File: src/rtl/alu_ex_stage.sv
// ID/EX + EX/WB wrapper around a combinational 32-bit ALU.
// Forwards from EX/WB and a one-entry retire register to resolve RAW hazards.
module alu_ex_stage #(
    parameter int unsigned DATA_W = 32,
    parameter int unsigned REG_W  = 5,
    parameter int unsigned IMM_W  = 16
) (
    input  logic              clk,
    input  logic              rst,
    input  logic              in_valid,
    output logic              in_ready,
    input  logic [3:0]        in_opcode,
    input  logic [REG_W-1:0]  in_rs,
    input  logic [DATA_W-1:0] in_rs_val,
    input  logic [REG_W-1:0]  in_rt,
    input  logic [DATA_W-1:0] in_rt_val,
    input  logic [IMM_W-1:0]  in_imm,
    input  logic              in_use_imm,
    input  logic [REG_W-1:0]  in_rd,
    input  logic              in_wen,
    output logic [DATA_W-1:0] alu_a,
    output logic [DATA_W-1:0] alu_b,
    output logic [3:0]        alu_opcode,
    input  logic [DATA_W-1:0] alu_result,
    output logic              out_valid,
    input  logic              out_ready,
    output logic [DATA_W-1:0] out_result,
    output logic [REG_W-1:0]  out_rd,
    output logic              out_wen
);

    // ID/EX register
    logic              s1_valid;
    logic [3:0]        s1_opcode;
    logic [REG_W-1:0]  s1_rs;
    logic [DATA_W-1:0] s1_rs_val;
    logic [REG_W-1:0]  s1_rt;
    logic [DATA_W-1:0] s1_rt_val;
    logic [IMM_W-1:0]  s1_imm;
    logic              s1_use_imm;
    logic [REG_W-1:0]  s1_rd;
    logic              s1_wen;

    // Retire register: holds the last written-back result until the RF catches up
    logic              ret_valid;
    logic [REG_W-1:0]  ret_rd;
    logic [DATA_W-1:0] ret_val;

    logic advance;
    logic accept;
    logic out_fire;

    assign advance  = s1_valid && (!out_valid || out_ready);
    assign in_ready = !s1_valid || advance;
    assign accept   = in_valid && in_ready;
    assign out_fire = out_valid && out_ready;

    always_ff @(posedge clk) begin
        if (rst) begin
            s1_valid   <= 1'b0;
            s1_opcode  <= '0;
            s1_rs      <= '0;
            s1_rs_val  <= '0;
            s1_rt      <= '0;
            s1_rt_val  <= '0;
            s1_imm     <= '0;
            s1_use_imm <= 1'b0;
            s1_rd      <= '0;
            s1_wen     <= 1'b0;
        end else if (accept) begin
            s1_valid   <= 1'b1;
            s1_opcode  <= in_opcode;
            s1_rs      <= in_rs;
            s1_rs_val  <= in_rs_val;
            s1_rt      <= in_rt;
            s1_rt_val  <= in_rt_val;
            s1_imm     <= in_imm;
            s1_use_imm <= in_use_imm;
            s1_rd      <= in_rd;
            s1_wen     <= in_wen;
        end else if (advance) begin
            s1_valid <= 1'b0;
        end
    end

    always_ff @(posedge clk) begin
        if (rst) begin
            out_valid  <= 1'b0;
            out_result <= '0;
            out_rd     <= '0;
            out_wen    <= 1'b0;
        end else if (advance) begin
            out_valid  <= 1'b1;
            out_result <= alu_result;
            out_rd     <= s1_rd;
            out_wen    <= s1_wen;
        end else if (out_fire) begin
            out_valid <= 1'b0;
        end
    end

    // Captures the outgoing EX/WB contents, even when EX/WB reloads on the same edge
    always_ff @(posedge clk) begin
        if (rst) begin
            ret_valid <= 1'b0;
            ret_rd    <= '0;
            ret_val   <= '0;
        end else if (out_fire) begin
            ret_valid <= out_wen;
            ret_rd    <= out_rd;
            ret_val   <= out_result;
        end
    end

    logic a_hit_ex, a_hit_ret, b_hit_ex, b_hit_ret;

    assign a_hit_ex  = out_valid && out_wen && (out_rd == s1_rs) && (s1_rs != '0);
    assign a_hit_ret = ret_valid && (ret_rd == s1_rs) && (s1_rs != '0);
    assign b_hit_ex  = out_valid && out_wen && (out_rd == s1_rt) && (s1_rt != '0);
    assign b_hit_ret = ret_valid && (ret_rd == s1_rt) && (s1_rt != '0);

    assign alu_opcode = s1_opcode;

    always_comb begin
        alu_a = s1_rs_val;
        if (a_hit_ex) begin
            alu_a = out_result;
        end else if (a_hit_ret) begin
            alu_a = ret_val;
        end
    end

    always_comb begin
        alu_b = s1_rt_val;
        if (s1_use_imm) begin
            alu_b = {{(DATA_W-IMM_W){s1_imm[IMM_W-1]}}, s1_imm};
        end else if (b_hit_ex) begin
            alu_b = out_result;
        end else if (b_hit_ret) begin
            alu_b = ret_val;
        end
    end

endmodule

File: config.mk
export PLATFORM = ihp-sg13g2
export DESIGN_NAME = alu_ex_stage
export DESIGN_NICKNAME = d
export VERILOG_FILES = /design/src/rtl/alu_ex_stage.sv
export SDC_FILE = /design/constraint.sdc
export NUM_CORES = 1
export LEC_CHECK = 0
export ABC_AREA = 1
export BUFFER_PORTS_ARGS = -buffer_cell sg13g2_buf_2
export CORE_MARGIN = 18
export CORE_UTILIZATION = 43
export CTS_CLUSTER_SIZE = 5
export DETAILED_ROUTE_END_ITERATION = 10
export PLACE_DENSITY = 0.62
export RECOVER_POWER = 50
export SLEW_MARGIN = 30
export SYNTH_ARGS = -nofsm -noshare
export SYNTH_HDL_FRONTEND = slang
export SYNTH_SLANG_ARGS = --single-unit
File: constraint.sdc
create_clock -name clk -period 1.4 [get_ports clk]
set_input_delay 0.14 -clock clk [delete_from_list [all_inputs] [get_ports clk]]
set_output_delay 0.14 -clock clk [all_outputs]
set_load 0.01 [all_outputs]
; ---- Word level (Yosys, flattened, before mapping)
; Cells that the tools add are included.
[totals]
out_inout_bits = 108
elab_cells = 50
ff_bits = 179
in_bits = 137
[op_classes]
n_eq_ne = 4
muxes = 9
reduce_logical = 20
[ops]
columns = cell, n
row1 = 32-bit two-way mux, 5
row2 = 5-bit == test, 4
row3 = 1-bit logical AND, 12
row4 = 5-bit nonzero test, 2
row5 = 1-bit two-way mux, 4
row6 = 2-bit nonzero test, 2
row7 = 1-bit logical NOT, 2
row8 = 1-bit logical OR, 2

; ---- Logic depth before layout (Yosys ltp)
; Gate-level depths: netlist of run 1.
[depth]
depth_word = 6
ltp_mapped = 12
ltp_nobuf = 10

; ---- Worst setup path before layout of run 1
; OpenSTA, ideal clock, no wires.
[synth_timing]
kind = reg-to-output
startpoint = register s1_rt[2]
endpoint = output alu_b[10]
required_ns = 1.260
n_path_buf = 2
path_stages_with_launch = 12
setup_slack_ns = 0.328
arrival_time_ns = 0.932
path_cell_list = dfrbpq_1 > inv_4 > nand2_1 > nand3_1 > nor2_2 > buf_8 > nand2_2 > buf_8 > nand2_2 > nand3_1 > nand2_1 > nand2_1
[synth_via]
elab_chain_cells = 6
word_cells_on_any_way = 10
[synth_rtl]
columns = item, line
row1 = "start, declared", 37  ; logic [REG_W-1:0] s1_rt;
row2 = "start signal, assigned", 75  ; s1_rt <= in_rt;
row3 = 5-bit == test, 120  ; assign b_hit_ret = ret_valid && (ret_rd == s1_rt) && (s1_rt != '0);
row4 = 1-bit logical AND (2 in a row), 120
row5 = 32-bit two-way mux, 139  ; end else if (b_hit_ret) begin
row6 = 32-bit two-way mux (*), 137  ; end else if (b_hit_ex) begin
row7 = 32-bit two-way mux (*), 135  ; if (s1_use_imm) begin
row8 = "end, declared", 22  ; output logic [DATA_W-1:0] alu_b,
; Every way passes the cells marked *; elsewhere a longest branch is shown, timed or not.

; ---- Worst setup path after layout of run 1
[layout_timing]
startpoint = register s1_rs[0]
endpoint = output alu_a[2]
[layout_via]
elab_chain_cells = 5
word_cells_on_any_way = 9
[layout_rtl]
columns = item, line
row1 = "start, declared", 35  ; logic [REG_W-1:0] s1_rs;
row2 = "start signal, assigned", 73  ; s1_rs <= in_rs;
row3 = 5-bit == test, 118  ; assign a_hit_ret = ret_valid && (ret_rd == s1_rs) && (s1_rs != '0);
row4 = 1-bit logical AND (2 in a row), 118
row5 = 32-bit two-way mux, 128  ; end else if (a_hit_ret) begin
row6 = 32-bit two-way mux (*), 126  ; if (a_hit_ex) begin
row7 = "end, declared", 21  ; output logic [DATA_W-1:0] alu_a,
; Marked as above.

==> impl_metrics.json, run 1 <==
{
  "syn_inst": 1280,
  "diodes": 0,
  "timing.fmax_mhz": 582,
  "grt_pass1_wl_um": 72600,
  "dp.cells": 1791,
  "yosys.area_share.simple_pct": 20.3,
  "slowest_delay_ns": 0.19,
  "cp_max_fo": 8,
  "final_hold_viol_count": 0,
  "grt_setup_unrepaired": "true",
  "synthXorXnorAreaFrac_pct": 0.724,
  "min_path_type": "in -> reg",
  "fin_crit_ns": 1.72,
  "clockPowerShare_pct": 35.8,
  "setup_viol": 79,
  "finalClockSkew_ns": 0.00346,
  "seqCellArea_sq_mm": 0.00880,
  "endpoint_kind": "output port",
  "crit_required_ns": 1.26,
  "synth_top_area_share_pct": 48.6,
  "numCtsBuffers": 49,
  "fin_crit_sh_pct": 123,
  "ys_types": 24,
  "drv_fanout": 1,
  "drive_above_1_share_pct": 23.5,
  "p_per_area_mw_per_mm2": 534,
  "drtPass1Iterations": 4,
  "synth_seq_cells": 179,
  "p_leak_nw": 1080,
  "max_cap_violations": 0,
  "violations": "max-fanout violations, negative setup slack",
  "slew-limit-headroom_pct": 87.3,
  "dr_wl_metal4_um": 1580,
  "yosysTopAreaCell": "dfrbpq_1",
  "fp.dieW_um": 241,
  "antenna_found_initial": 0,
  "dieArea_sq_mm": 0.0580,
  "multi_input_area_sq_mm": 0.00730,
  "gr-usage-all-layers_pct": 10.8,
  "fin_cells": 2020,
  "cts_root_buffer": "buf_8",
  "fin_ws_ns": -0.320,
  "final_nets": 2146,
  "metal3_wirelength_um": 20800,
  "synth_compound_area_share_pct": 18.2,
  "p_sw_mw": 2.81,
  "switching_share_pct": 19.5,
  "num_tap_cells": 0,
  "ys_seq_area_share_pct": 48.6,
  "critical_path_class": "reg -> out",
  "synth_comb_area_leader": "simple AND/OR/NAND/NOR gates",
  "die_h_um": 241,
  "cp.arrival_ns": 1.58,
  "p_comb_share_pct": 12.2,
  "antenna_left": 0,
  "postSynthAreaPerCell_sq_um": 14.1,
  "clkTransAtPathRegs_ns": 0.03,
  "cts.sinks": 179,
  "start_util_pct": 44.0,
  "final_common_cell": "buf_2",
  "first_iter_violations": 629,
  "grt_overflow": 0,
  "port_buffers": 244,
  "htree_levels": 5,
  "slew_violations": 0,
  "ir_drop_uv": 17000,
  "wl_um": 48500,
  "dp_hpwl_um": 36500,
  "worst_pin_slew_ns": 0.319,
  "grt_pass1_vias": 10500,
  "fillers": 2108,
  "intPower_mw": 11.6,
  "pre_cts_ws_ns": -0.0555,
  "synthesis.area_sq_mm": 0.0180,
  "worst_setup_path_start_kind": "register",
  "cts_tree": "built",
  "core.rowCount": 53,
  "num_io_pins": 245,
  "finalSetupTns_ns": -17.81,
  "wl_metal2_um": 26100,
  "cts_buffer_depth": 3,
  "critPathSlowestCell": "dfrbpq_2",
  "seqPwrFrac_pct": 52.0,
  "grt_max_degree": 17,
  "via_per_inst": 5.20,
  "synthMuxAreaShare_pct": 0,
  "wl_per_cell_um": 24.0,
  "status": "finished with violations",
  "synth_area_leaders": "dfrbpq_1 (49%), a21oi_1 (9.1%), o21ai_1 (8.9%)",
  "clk_latency_ns": 0.37,
  "critical_path.cell_chain": "buf_2 > a21oi_2 > nand3_1 > nor2_1 > buf_8 > buf_2 > buf_1 > nand3_1 > nand3_1 > nand2_1 > buf_2",
  "drc": 0,
  "yosysWarnings": 1,
  "vias": 10500,
  "syn_to_final_growth_pct": 49.4,
  "core_area_sq_mm": 0.0410,
  "gp_congestion": 0.550,
  "whs_ns": 0.0198,
  "mostFrequentLayoutCells": "buf_2 (236), a21oi_1 (180), tiehi (179), inv_1 (178), o21ai_1 (177)"
}
-- state kept, by name (all words and copies together) (netlist names) --
signal / count
alu_opcode: 4
out_rd: 5
out_result: 32
out_valid: 1
out_wen: 1
ret_rd: 5
ret_val: 32
ret_valid: 1
s1_imm: 16
s1_rd: 5
s1_rs: 5
s1_rs_val: 32
s1_rt: 5
s1_rt_val: 32
s1_use_imm: 1
s1_valid: 1
s1_wen: 1
-- repair_timing --
action | in CTS | in global routing
endpoints found under the setup margin | 75 | 80
setup buffers | 15 | 23
hold endpoints to repair | 131 | 0
resized for setup | 72 | 94
pin swaps | 9 | 11
hold buffers | 131 | 0
cloned | 0 | 0
-- metrics by stage --
| step | util (%) | area, sq um | total power [mW] |
|---|---|---|---|
| floorplan | - | 19300 | 8.25 |
| global placement | 54.3 | 22200 | 8.90 |
| detailed placement | 54.3 | 22300 | 8.92 |
| CTS | 64.4 | 26400 | 14.4 |
| global route | 65.8 | 27000 | 14.9 |
| finish | 65.8 | 27000 | 14.4 |
-- per-layer routing --
metal	part of all wire, %	global-route usage (%)	vias to the layer above
Metal3	43	16.9	231
Metal5	0	0	-
Metal4	3.3	0.429	0
Metal2	54	27.1	4695
Metal1	-	-	5577
-- layout make-up --
cell class,instances,area share (%)
Inverter,178,3.79
Sequential cell,179,32.7
Clock buffer,49,5.58
Tie cell,179,4.82
Clock inverter,13,0.263
Multi-Input combinational cell,820,27.1
Timing Repair Buffer,602,25.8
-- cells by family after synthesis --
group,count (synthesis)
simple gates,450
xor+xnor,9
compound gates,361
flops,179
other cells,1
buf+inv,280
-- power groups by stage --
| stage | sequential (mW) | combinational [mW] | clock [mW] |
|---|---|---|---|
| 5_1_grt | 7.50 | 1.94 | 5.44 |
| 6_report | 7.48 | 1.76 | 5.15 |
| 4_1_cts | 7.47 | 1.69 | 5.21 |
| 3_3_place_gp | 7.52 | 1.38 | 0 |
| 3_5_place_dp | 7.52 | 1.40 | 0 |
| 2_1_floorplan | 7.48 | 0.769 | 0 |
-- final timing paths --
kind | endpoint | slack, ns | cells past startpoint | from
max | alu_a[2] | -0.32 | 11 | s1_rs[0]
min | s1_rs_val[10] | 0.02 | 3 | in_rs_val[10]
max reg2reg | s1_rs_val[16] | -0.15 | 10 | out_valid
min reg2reg | s1_imm[10] | 0.29 | 2 | s1_imm[10]
-- Yosys cell counts, drive strengths merged --
library cell    n
nand2b          1
xor2            4
buf           102
a21oi         182
nand4           1
xnor2           5
dfrbpq        179
nor2           76
nand2         235
nand3         134
a22oi           2
and3            1
inv           178
nor3            2
o21ai         177
tiehi           1
-- worst max-delay path, delay by kind of cell, from the launching register on --
family / cells / cell delay, ns
AOI/OAI and AO/OA: 1 / 0.08
buffers and inverters: 5 / 0.52
and+or+nand+nor: 5 / 0.41
DFF: 1 / 0.19
Note: power is estimated with default switching activity, not from simulation.
==> run 2, diff against run 1 <==
--- a/config.mk
+++ b/config.mk
@@ -5,13 +5,12 @@
 export SDC_FILE = /design/constraint.sdc
 export NUM_CORES = 1
 export LEC_CHECK = 0
-export ABC_AREA = 1
 export BUFFER_PORTS_ARGS = -buffer_cell sg13g2_buf_2
 export CORE_MARGIN = 18
 export CORE_UTILIZATION = 43
 export CTS_CLUSTER_SIZE = 5
 export DETAILED_ROUTE_END_ITERATION = 10
-export PLACE_DENSITY = 0.62
+export PLACE_DENSITY = 0.63
 export RECOVER_POWER = 50
 export SLEW_MARGIN = 30
 export SYNTH_ARGS = -nofsm -noshare
==> impl_metrics.json, run 2 <==
{
  "min_path_type": "in -> reg",
  "final_nets": 1886,
  "gr-usage-all-layers_pct": 10.9,
  "setup_viol": 86,
  "worst_setup_path_start_kind": "register",
  "grt_pass1_vias": 9729,
  "ys_types": 24,
  "grtUsagemetal2_pct": 27.1,
  "postSynthAreaPerCell_sq_um": 16.3,
  "htree_levels": 5,
  "antenna_found_initial": 0,
  "synth_commonest_cells": "nand2_1 (359), a21oi_1 (179), dfrbpq_1 (179)",
  "slew-limit-headroom_pct": 89.0,
  "synth_most_common_cell": "nand2_1",
  "vias": 9311,
  "core.rowCount": 52,
  "die_h_um": 235,
  "fp.dieW_um": 235,
  "fin_ws_ns": -0.439,
  "numCtsBuffers": 49,
  "final_hold_viol_count": 0,
  "clkTransAtPathRegs_ns": 0.03,
  "drc": 0,
  "dp.cells": 1543,
  "cp.arrival_ns": 1.70,
  "status": "finished with violations",
  "whs_ns": 0.00673,
  "hold_depth": 3,
  "diodes": 0,
  "slowest_delay_ns": 0.25,
  "cts_buffer_depth": 3,
  "ys_seq_area_share_pct": 51.5,
  "min_delay_worst_endpoint": "s1_rt[0]",
  "use_metal3_pct": 17.5,
  "num_tap_cells": 0,
  "critPathSlowestCell": "or4_1",
  "worstRegToRegCells": 9,
  "yosysTopAreaCell": "dfrbpq_1",
  "finalClockSkew_ns": 0.00807,
  "max_cap_violations": 0,
  "gp_congestion": 0.560,
  "grt_pass1_wl_um": 69500,
  "yosysWarnings": 1,
  "crit_required_ns": 1.26,
  "final_core_util_pct": 65.8,
  "synth_seq_cells": 179,
  "fin_crit_sh_pct": 131,
  "cts.sinks": 179,
  "critPathBufInv": 4,
  "dieArea_sq_mm": 0.0553,
  "ys.flop_type": "dfrbpq_1",
  "clk_latency_ns": 0.38,
  "drtPass1Iterations": 4,
  "wl_per_cell_um": 26.4,
  "min_from": "in_rt[0]",
  "timing.fmax_mhz": 544,
  "via_per_inst": 5.29,
  "synth_top_area_share_pct": 51.5,
  "first_iter_violations": 403,
  "violations": "max-fanout violations, negative setup slack",
  "grtUsagemetal4_pct": 0.221,
  "grt_setup_unrepaired": "true",
  "final_common_cell": "nand2_1",
  "start_util_pct": 43.6,
  "worst_pin_slew_ns": 0.276,
  "num_io_pins": 245,
  "synth_area_leaders": "dfrbpq_1 (51%), nand2_1 (15%), mux2_1 (10%)",
  "r2r-end": "s1_rs_val[19]",
  "cp_common_cell": "buf_16",
  "finalSetupTns_ns": -26.48,
  "fin_crit_ns": 1.84,
  "syn_inst": 1048,
  "cts_tree": "built",
  "dp_hpwl_um": 35300,
  "ir_drop_uv": 48100,
  "wl_um": 46400,
  "slew_violations": 0,
  "busiest_layer": "Metal2",
  "critical_path_class": "reg -> out",
  "cts_root_buffer": "buf_8",
  "grt_max_degree": 17,
  "fin_cells": 1760,
  "critical_path.cell_chain": "xnor2_1 > nand4_1 > or4_1 > buf_8 > buf_16 > buf_16 > mux2_1 > a21o_1 > buf_2",
  "fillers": 1927,
  "port_buffers": 244,
  "cp_max_fo": 7,
  "core_area_sq_mm": 0.0391,
  "grt_overflow": 0,
  "p_per_area_mw_per_mm2": 531,
  "r2r_slack_ns": -0.06,
  "drive_above_1_share_pct": 18.8,
  "antenna_left": 0,
  "synthesis.area_sq_mm": 0.0170,
  "p_leak_nw": 1030,
  "endpoint_kind": "output port",
  "mostFrequentLayoutCells": "nand2_1 (359), buf_2 (222), a21oi_1 (179), tiehi (179), dfrbpq_1 (169)",
  "syn_to_final_growth_pct": 50.8,
  "drv_fanout": 1,
  "worstSetupStartpoint": "s1_rt[2]",
  "crit_family": "simple AND/OR/NAND/NOR gates",
  "r2r-start": "out_valid"
}
run 2: cell types whose count changed after synthesis, moves of 15 or more:
cell,change
nand2_2,-32
o21ai_1,-177
a21o_1,+34
a221oi_1,+15
inv_1,-119
nand3_1,-134
nand2_1,+156
mux2_1,+96
nor2_1,-57
run 2: layer usage:
layer | wire length (um) | vias up
Metal1 | - | 4832
Metal3 | 20700 | 165
Metal2 | 24400 | 4314
Metal4 | 1280 | 0
Metal5 | 0 | -
run 2: power by group:
part | total [mW] | internal, mW | switching (mW)
Sequential | 7.29 | 7.18 | 0.108
Combinational | 1.25 | 0.652 | 0.596
Clock | 5.11 | 3.42 | 1.69
run 2: what timing repair did:
action                     in CTS  in global routing
resized for setup              24                 30
hold endpoints to repair      133                  0
cloned                          0                  0
setup endpoints to repair      64                 66
hold buffers                  133                  0
pin swaps                       3                 19
setup buffers                   7                 15
run 2: layout make-up:
cell class / instances / area (sq um) / area share [%]
multi-input cells: 738 / 7280 / 28.3
clock inverters: 13 / 70.8 / 0.275
flip-flops and latches: 179 / 8790 / 34.2
tie cells: 179 / 1300 / 5.06
inverters: 48 / 261 / 1.02
repair buffers: 554 / 6490 / 25.3
clock buffers: 49 / 1500 / 5.85
run 2: worst reg2reg max path: stages, from the launching register on:
cell	delay [ns]
dfrbpq_1	0.18
buf_1	0.14
nand2b_1	0.09
or2_1	0.14
nand2_1	0.09
buf_1	0.26
buf_8	0.16
buf_2	0.12
nand2_1	0.07
a21oi_1	0.09
run 2: worst max-delay path by stage:
stage                endpoint  slack (ns)  depth (start not counted)
finish              alu_b[24]       -0.44                          9
global route         alu_b[0]       -0.54                          8
CTS                 alu_b[14]       -0.44                          8
detailed placement  alu_b[31]       -0.11                          8
global placement    alu_b[31]       -0.07                          8
floorplan           alu_b[10]        0.11                          7
run 2: kinds of logic after synthesis:
logic type	count (synthesis)	synth area share, %
AO/OA/AOI/OAI	228	13.3
multiplexers	96	10.2
flip-flops	179	51.5
XOR/XNOR	20	1.70
AND/OR/NAND/NOR	394	17.2
other	1	0.0426
buffers and inverters	130	6.00
run 2: through the flow:
stage	setup WS, ns	cell area, sq um	power [mW]
after floorplan	0.108	18300	7.81
after global placement	-0.0661	21400	8.33
after detailed placement	-0.109	21400	8.35
after CTS	-0.438	25400	13.7
after global routing	-0.540	25700	14.1
final	-0.439	25700	13.6
==> run 3, diff against run 2 <==
--- a/config.mk
+++ b/config.mk
@@ -10,6 +10,7 @@
 export CORE_UTILIZATION = 43
 export CTS_CLUSTER_SIZE = 5
 export DETAILED_ROUTE_END_ITERATION = 10
+export GPL_TIMING_DRIVEN = 0
 export PLACE_DENSITY = 0.63
 export RECOVER_POWER = 50
 export SLEW_MARGIN = 30
==> impl_metrics.json, run 3 (synthesis results as in run 2) <==
{
  "slew-limit-headroom_pct": 88.4,
  "p_leak_nw": 1000,
  "p_comb_share_pct": 9.4,
  "cts.sinks": 179,
  "syn_to_final_growth_pct": 54.5,
  "worst_setup_path_start_kind": "register",
  "fin_crit_ns": 1.93,
  "timing.fmax_mhz": 518,
  "clkTransAtPathRegs_ns": 0.03,
  "port_buffers": 243,
  "grt_pass1_vias": 9874,
  "intPower_mw": 11.3,
  "switching_share_pct": 18.0,
  "drv_fanout": 1,
  "min_path_type": "in -> reg",
  "first_iter_violations": 496,
  "slowest_delay_ns": 0.24,
  "grt_overflow": 0,
  "cp_max_fo": 8,
  "fin_cells": 1783,
  "final_hold_viol_count": 0,
  "wl_per_cell_um": 28.8,
  "dp.cells": 1543,
  "antenna_left": 0,
  "whs_ns": 0.0451,
  "crit_required_ns": 1.26,
  "drc": 0,
  "mostFrequentLayoutCells": "nand2_1 (355), buf_2 (247), tiehi (179), a21oi_1 (178), dfrbpq_1 (158)",
  "status": "finished with violations",
  "setup_viol": 126,
  "p_sw_mw": 2.48,
  "critPathSlowestCell": "or4_1",
  "grt_max_degree": 17,
  "final_common_cell": "nand2_1",
  "cts_buffer_depth": 3,
  "seqPwrFrac_pct": 53.1,
  "die_h_um": 235,
  "dieArea_sq_mm": 0.0553,
  "fin_ws_ns": -0.530,
  "antenna_found_initial": 0,
  "num_tap_cells": 0,
  "via_per_inst": 5.34,
  "gp_congestion": 0.555,
  "cp.arrival_ns": 1.79,
  "seqCellArea_sq_mm": 0.00881,
  "dp_hpwl_um": 38700,
  "placed_area_sq_mm": 0.0211,
  "violations": "max-fanout violations, negative setup slack",
  "drive_above_1_share_pct": 21.4,
  "grt_pass1_wl_um": 75200,
  "start_util_pct": 43.6,
  "fillers": 1932,
  "wl_um": 51400,
  "max_cap_violations": 0,
  "gr-usage-all-layers_pct": 12.1,
  "p_per_area_mw_per_mm2": 522,
  "critical_path_class": "reg -> out",
  "critical_path.cell_chain": "xor2_1 > or4_1 > or3_1 > and2_2 > buf_8 > buf_8 > a221oi_1 > buf_2",
  "clockPowerShare_pct": 37.5,
  "final_nets": 1909,
  "cts_root_buffer": "buf_8",
  "worst_pin_slew_ns": 0.291,
  "core.rowCount": 52,
  "metal3_wirelength_um": 22300,
  "slew_violations": 0,
  "design_area_sq_mm": 0.0263,
  "grt_setup_unrepaired": "true",
  "numCtsBuffers": 49,
  "num_io_pins": 245,
  "htree_levels": 5,
  "dr_wl_metal4_um": 2110,
  "drtPass1Iterations": 4,
  "core_area_sq_mm": 0.0391,
  "diodes": 0,
  "finalClockSkew_ns": 0.00441,
  "ir_drop_uv": 15800,
  "fin_crit_sh_pct": 138,
  "fp.dieW_um": 235,
  "cp_common_cell": "buf_8",
  "vias": 9515,
  "multi_input_area_sq_mm": 0.00731,
  "wl_metal2_um": 27000,
  "clk_latency_ns": 0.38,
  "cts_tree": "built",
  "endpoint_kind": "output port"
}
==> run 3: changes by cell type in the layout (fill, tap and decap cells not counted), moves of 11 or more <==
cell,previous run,this run
buf_2,222,247
buf_1,155,143
buf_16,25,36
dfrbpq_1,169,158
dfrbpq_2,10,21
==> run 3: final cells by class <==
type                            count  area share (%)
Buffer                             79            3.51
Clock buffer                       49            5.71
Clock inverter                     13           0.269
Inverter                           48           0.992
Multi-Input combinational cell    738            27.8
Sequential cell                   179            33.4
Tie cell                          179            4.93
Timing Repair Buffer              498            23.4
==> run 3: critical path, delay by kind of cell (launching register included) <==
kind / cells / cell delay [ns]
AO/OA/AOI/OAI: 1 / 0.24
XOR/XNOR: 1 / 0.11
buffers and inverters: 3 / 0.33
flip-flops: 1 / 0.21
AND/OR/NAND/NOR: 3 / 0.52
==> run 3: final timing paths <==
kind / slack (ns) / depth (start not counted) / end / from
hold reg to reg: 0.30 / 2 / out_rd[3] / s1_rd[3]
hold / removal: 0.05 / 3 / out_valid / out_ready
setup / recovery: -0.53 / 8 / alu_b[6] / s1_rt[2]
setup reg to reg: -0.14 / 10 / s1_rt_val[4] / out_valid
==> run 3: timing repair <==
action,4_1_cts,5_1_grt
pin swaps,14,15
endpoints found under the setup margin,151,165
hold endpoints to repair,134,0
hold buffers,134,0
setup buffers,30,21
gates resized for setup,126,54
==> run 3: layer usage <==
layer | vias up | global-route usage [%] | part of all wire [%]
Metal1 | 4892 | - | -
Metal3 | 258 | 19.1 | 43
Metal4 | 0 | 0.410 | 4.1
Metal2 | 4365 | 30.1 | 52
Metal5 | - | 0 | 0
==> run 3: metrics by stage <==
step | setup WS (ns) | util, % | total power, mW | setup TNS (ns)
after floorplan | 0.108 | - | 7.81 | 0
after global placement | -0.340 | 52.6 | 8.27 | -12.78
after detailed placement | -0.583 | 53.9 | 8.34 | -46.72
after CTS | -0.578 | 66.4 | 13.8 | -27.73
after global routing | -0.620 | 67.4 | 14.1 | -52.52
final | -0.530 | 67.4 | 13.7 | -33.08
==> run 3: power by group through the flow <==
stage / combinational (mW) / sequential [mW] / clock (mW)
2_1_floorplan: 0.497 / 7.31 / 0
3_5_place_dp: 0.994 / 7.35 / 0
4_1_cts: 1.26 / 7.29 / 5.20
6_report: 1.29 / 7.29 / 5.16
3_3_place_gp: 0.930 / 7.34 / 0
5_1_grt: 1.41 / 7.31 / 5.42
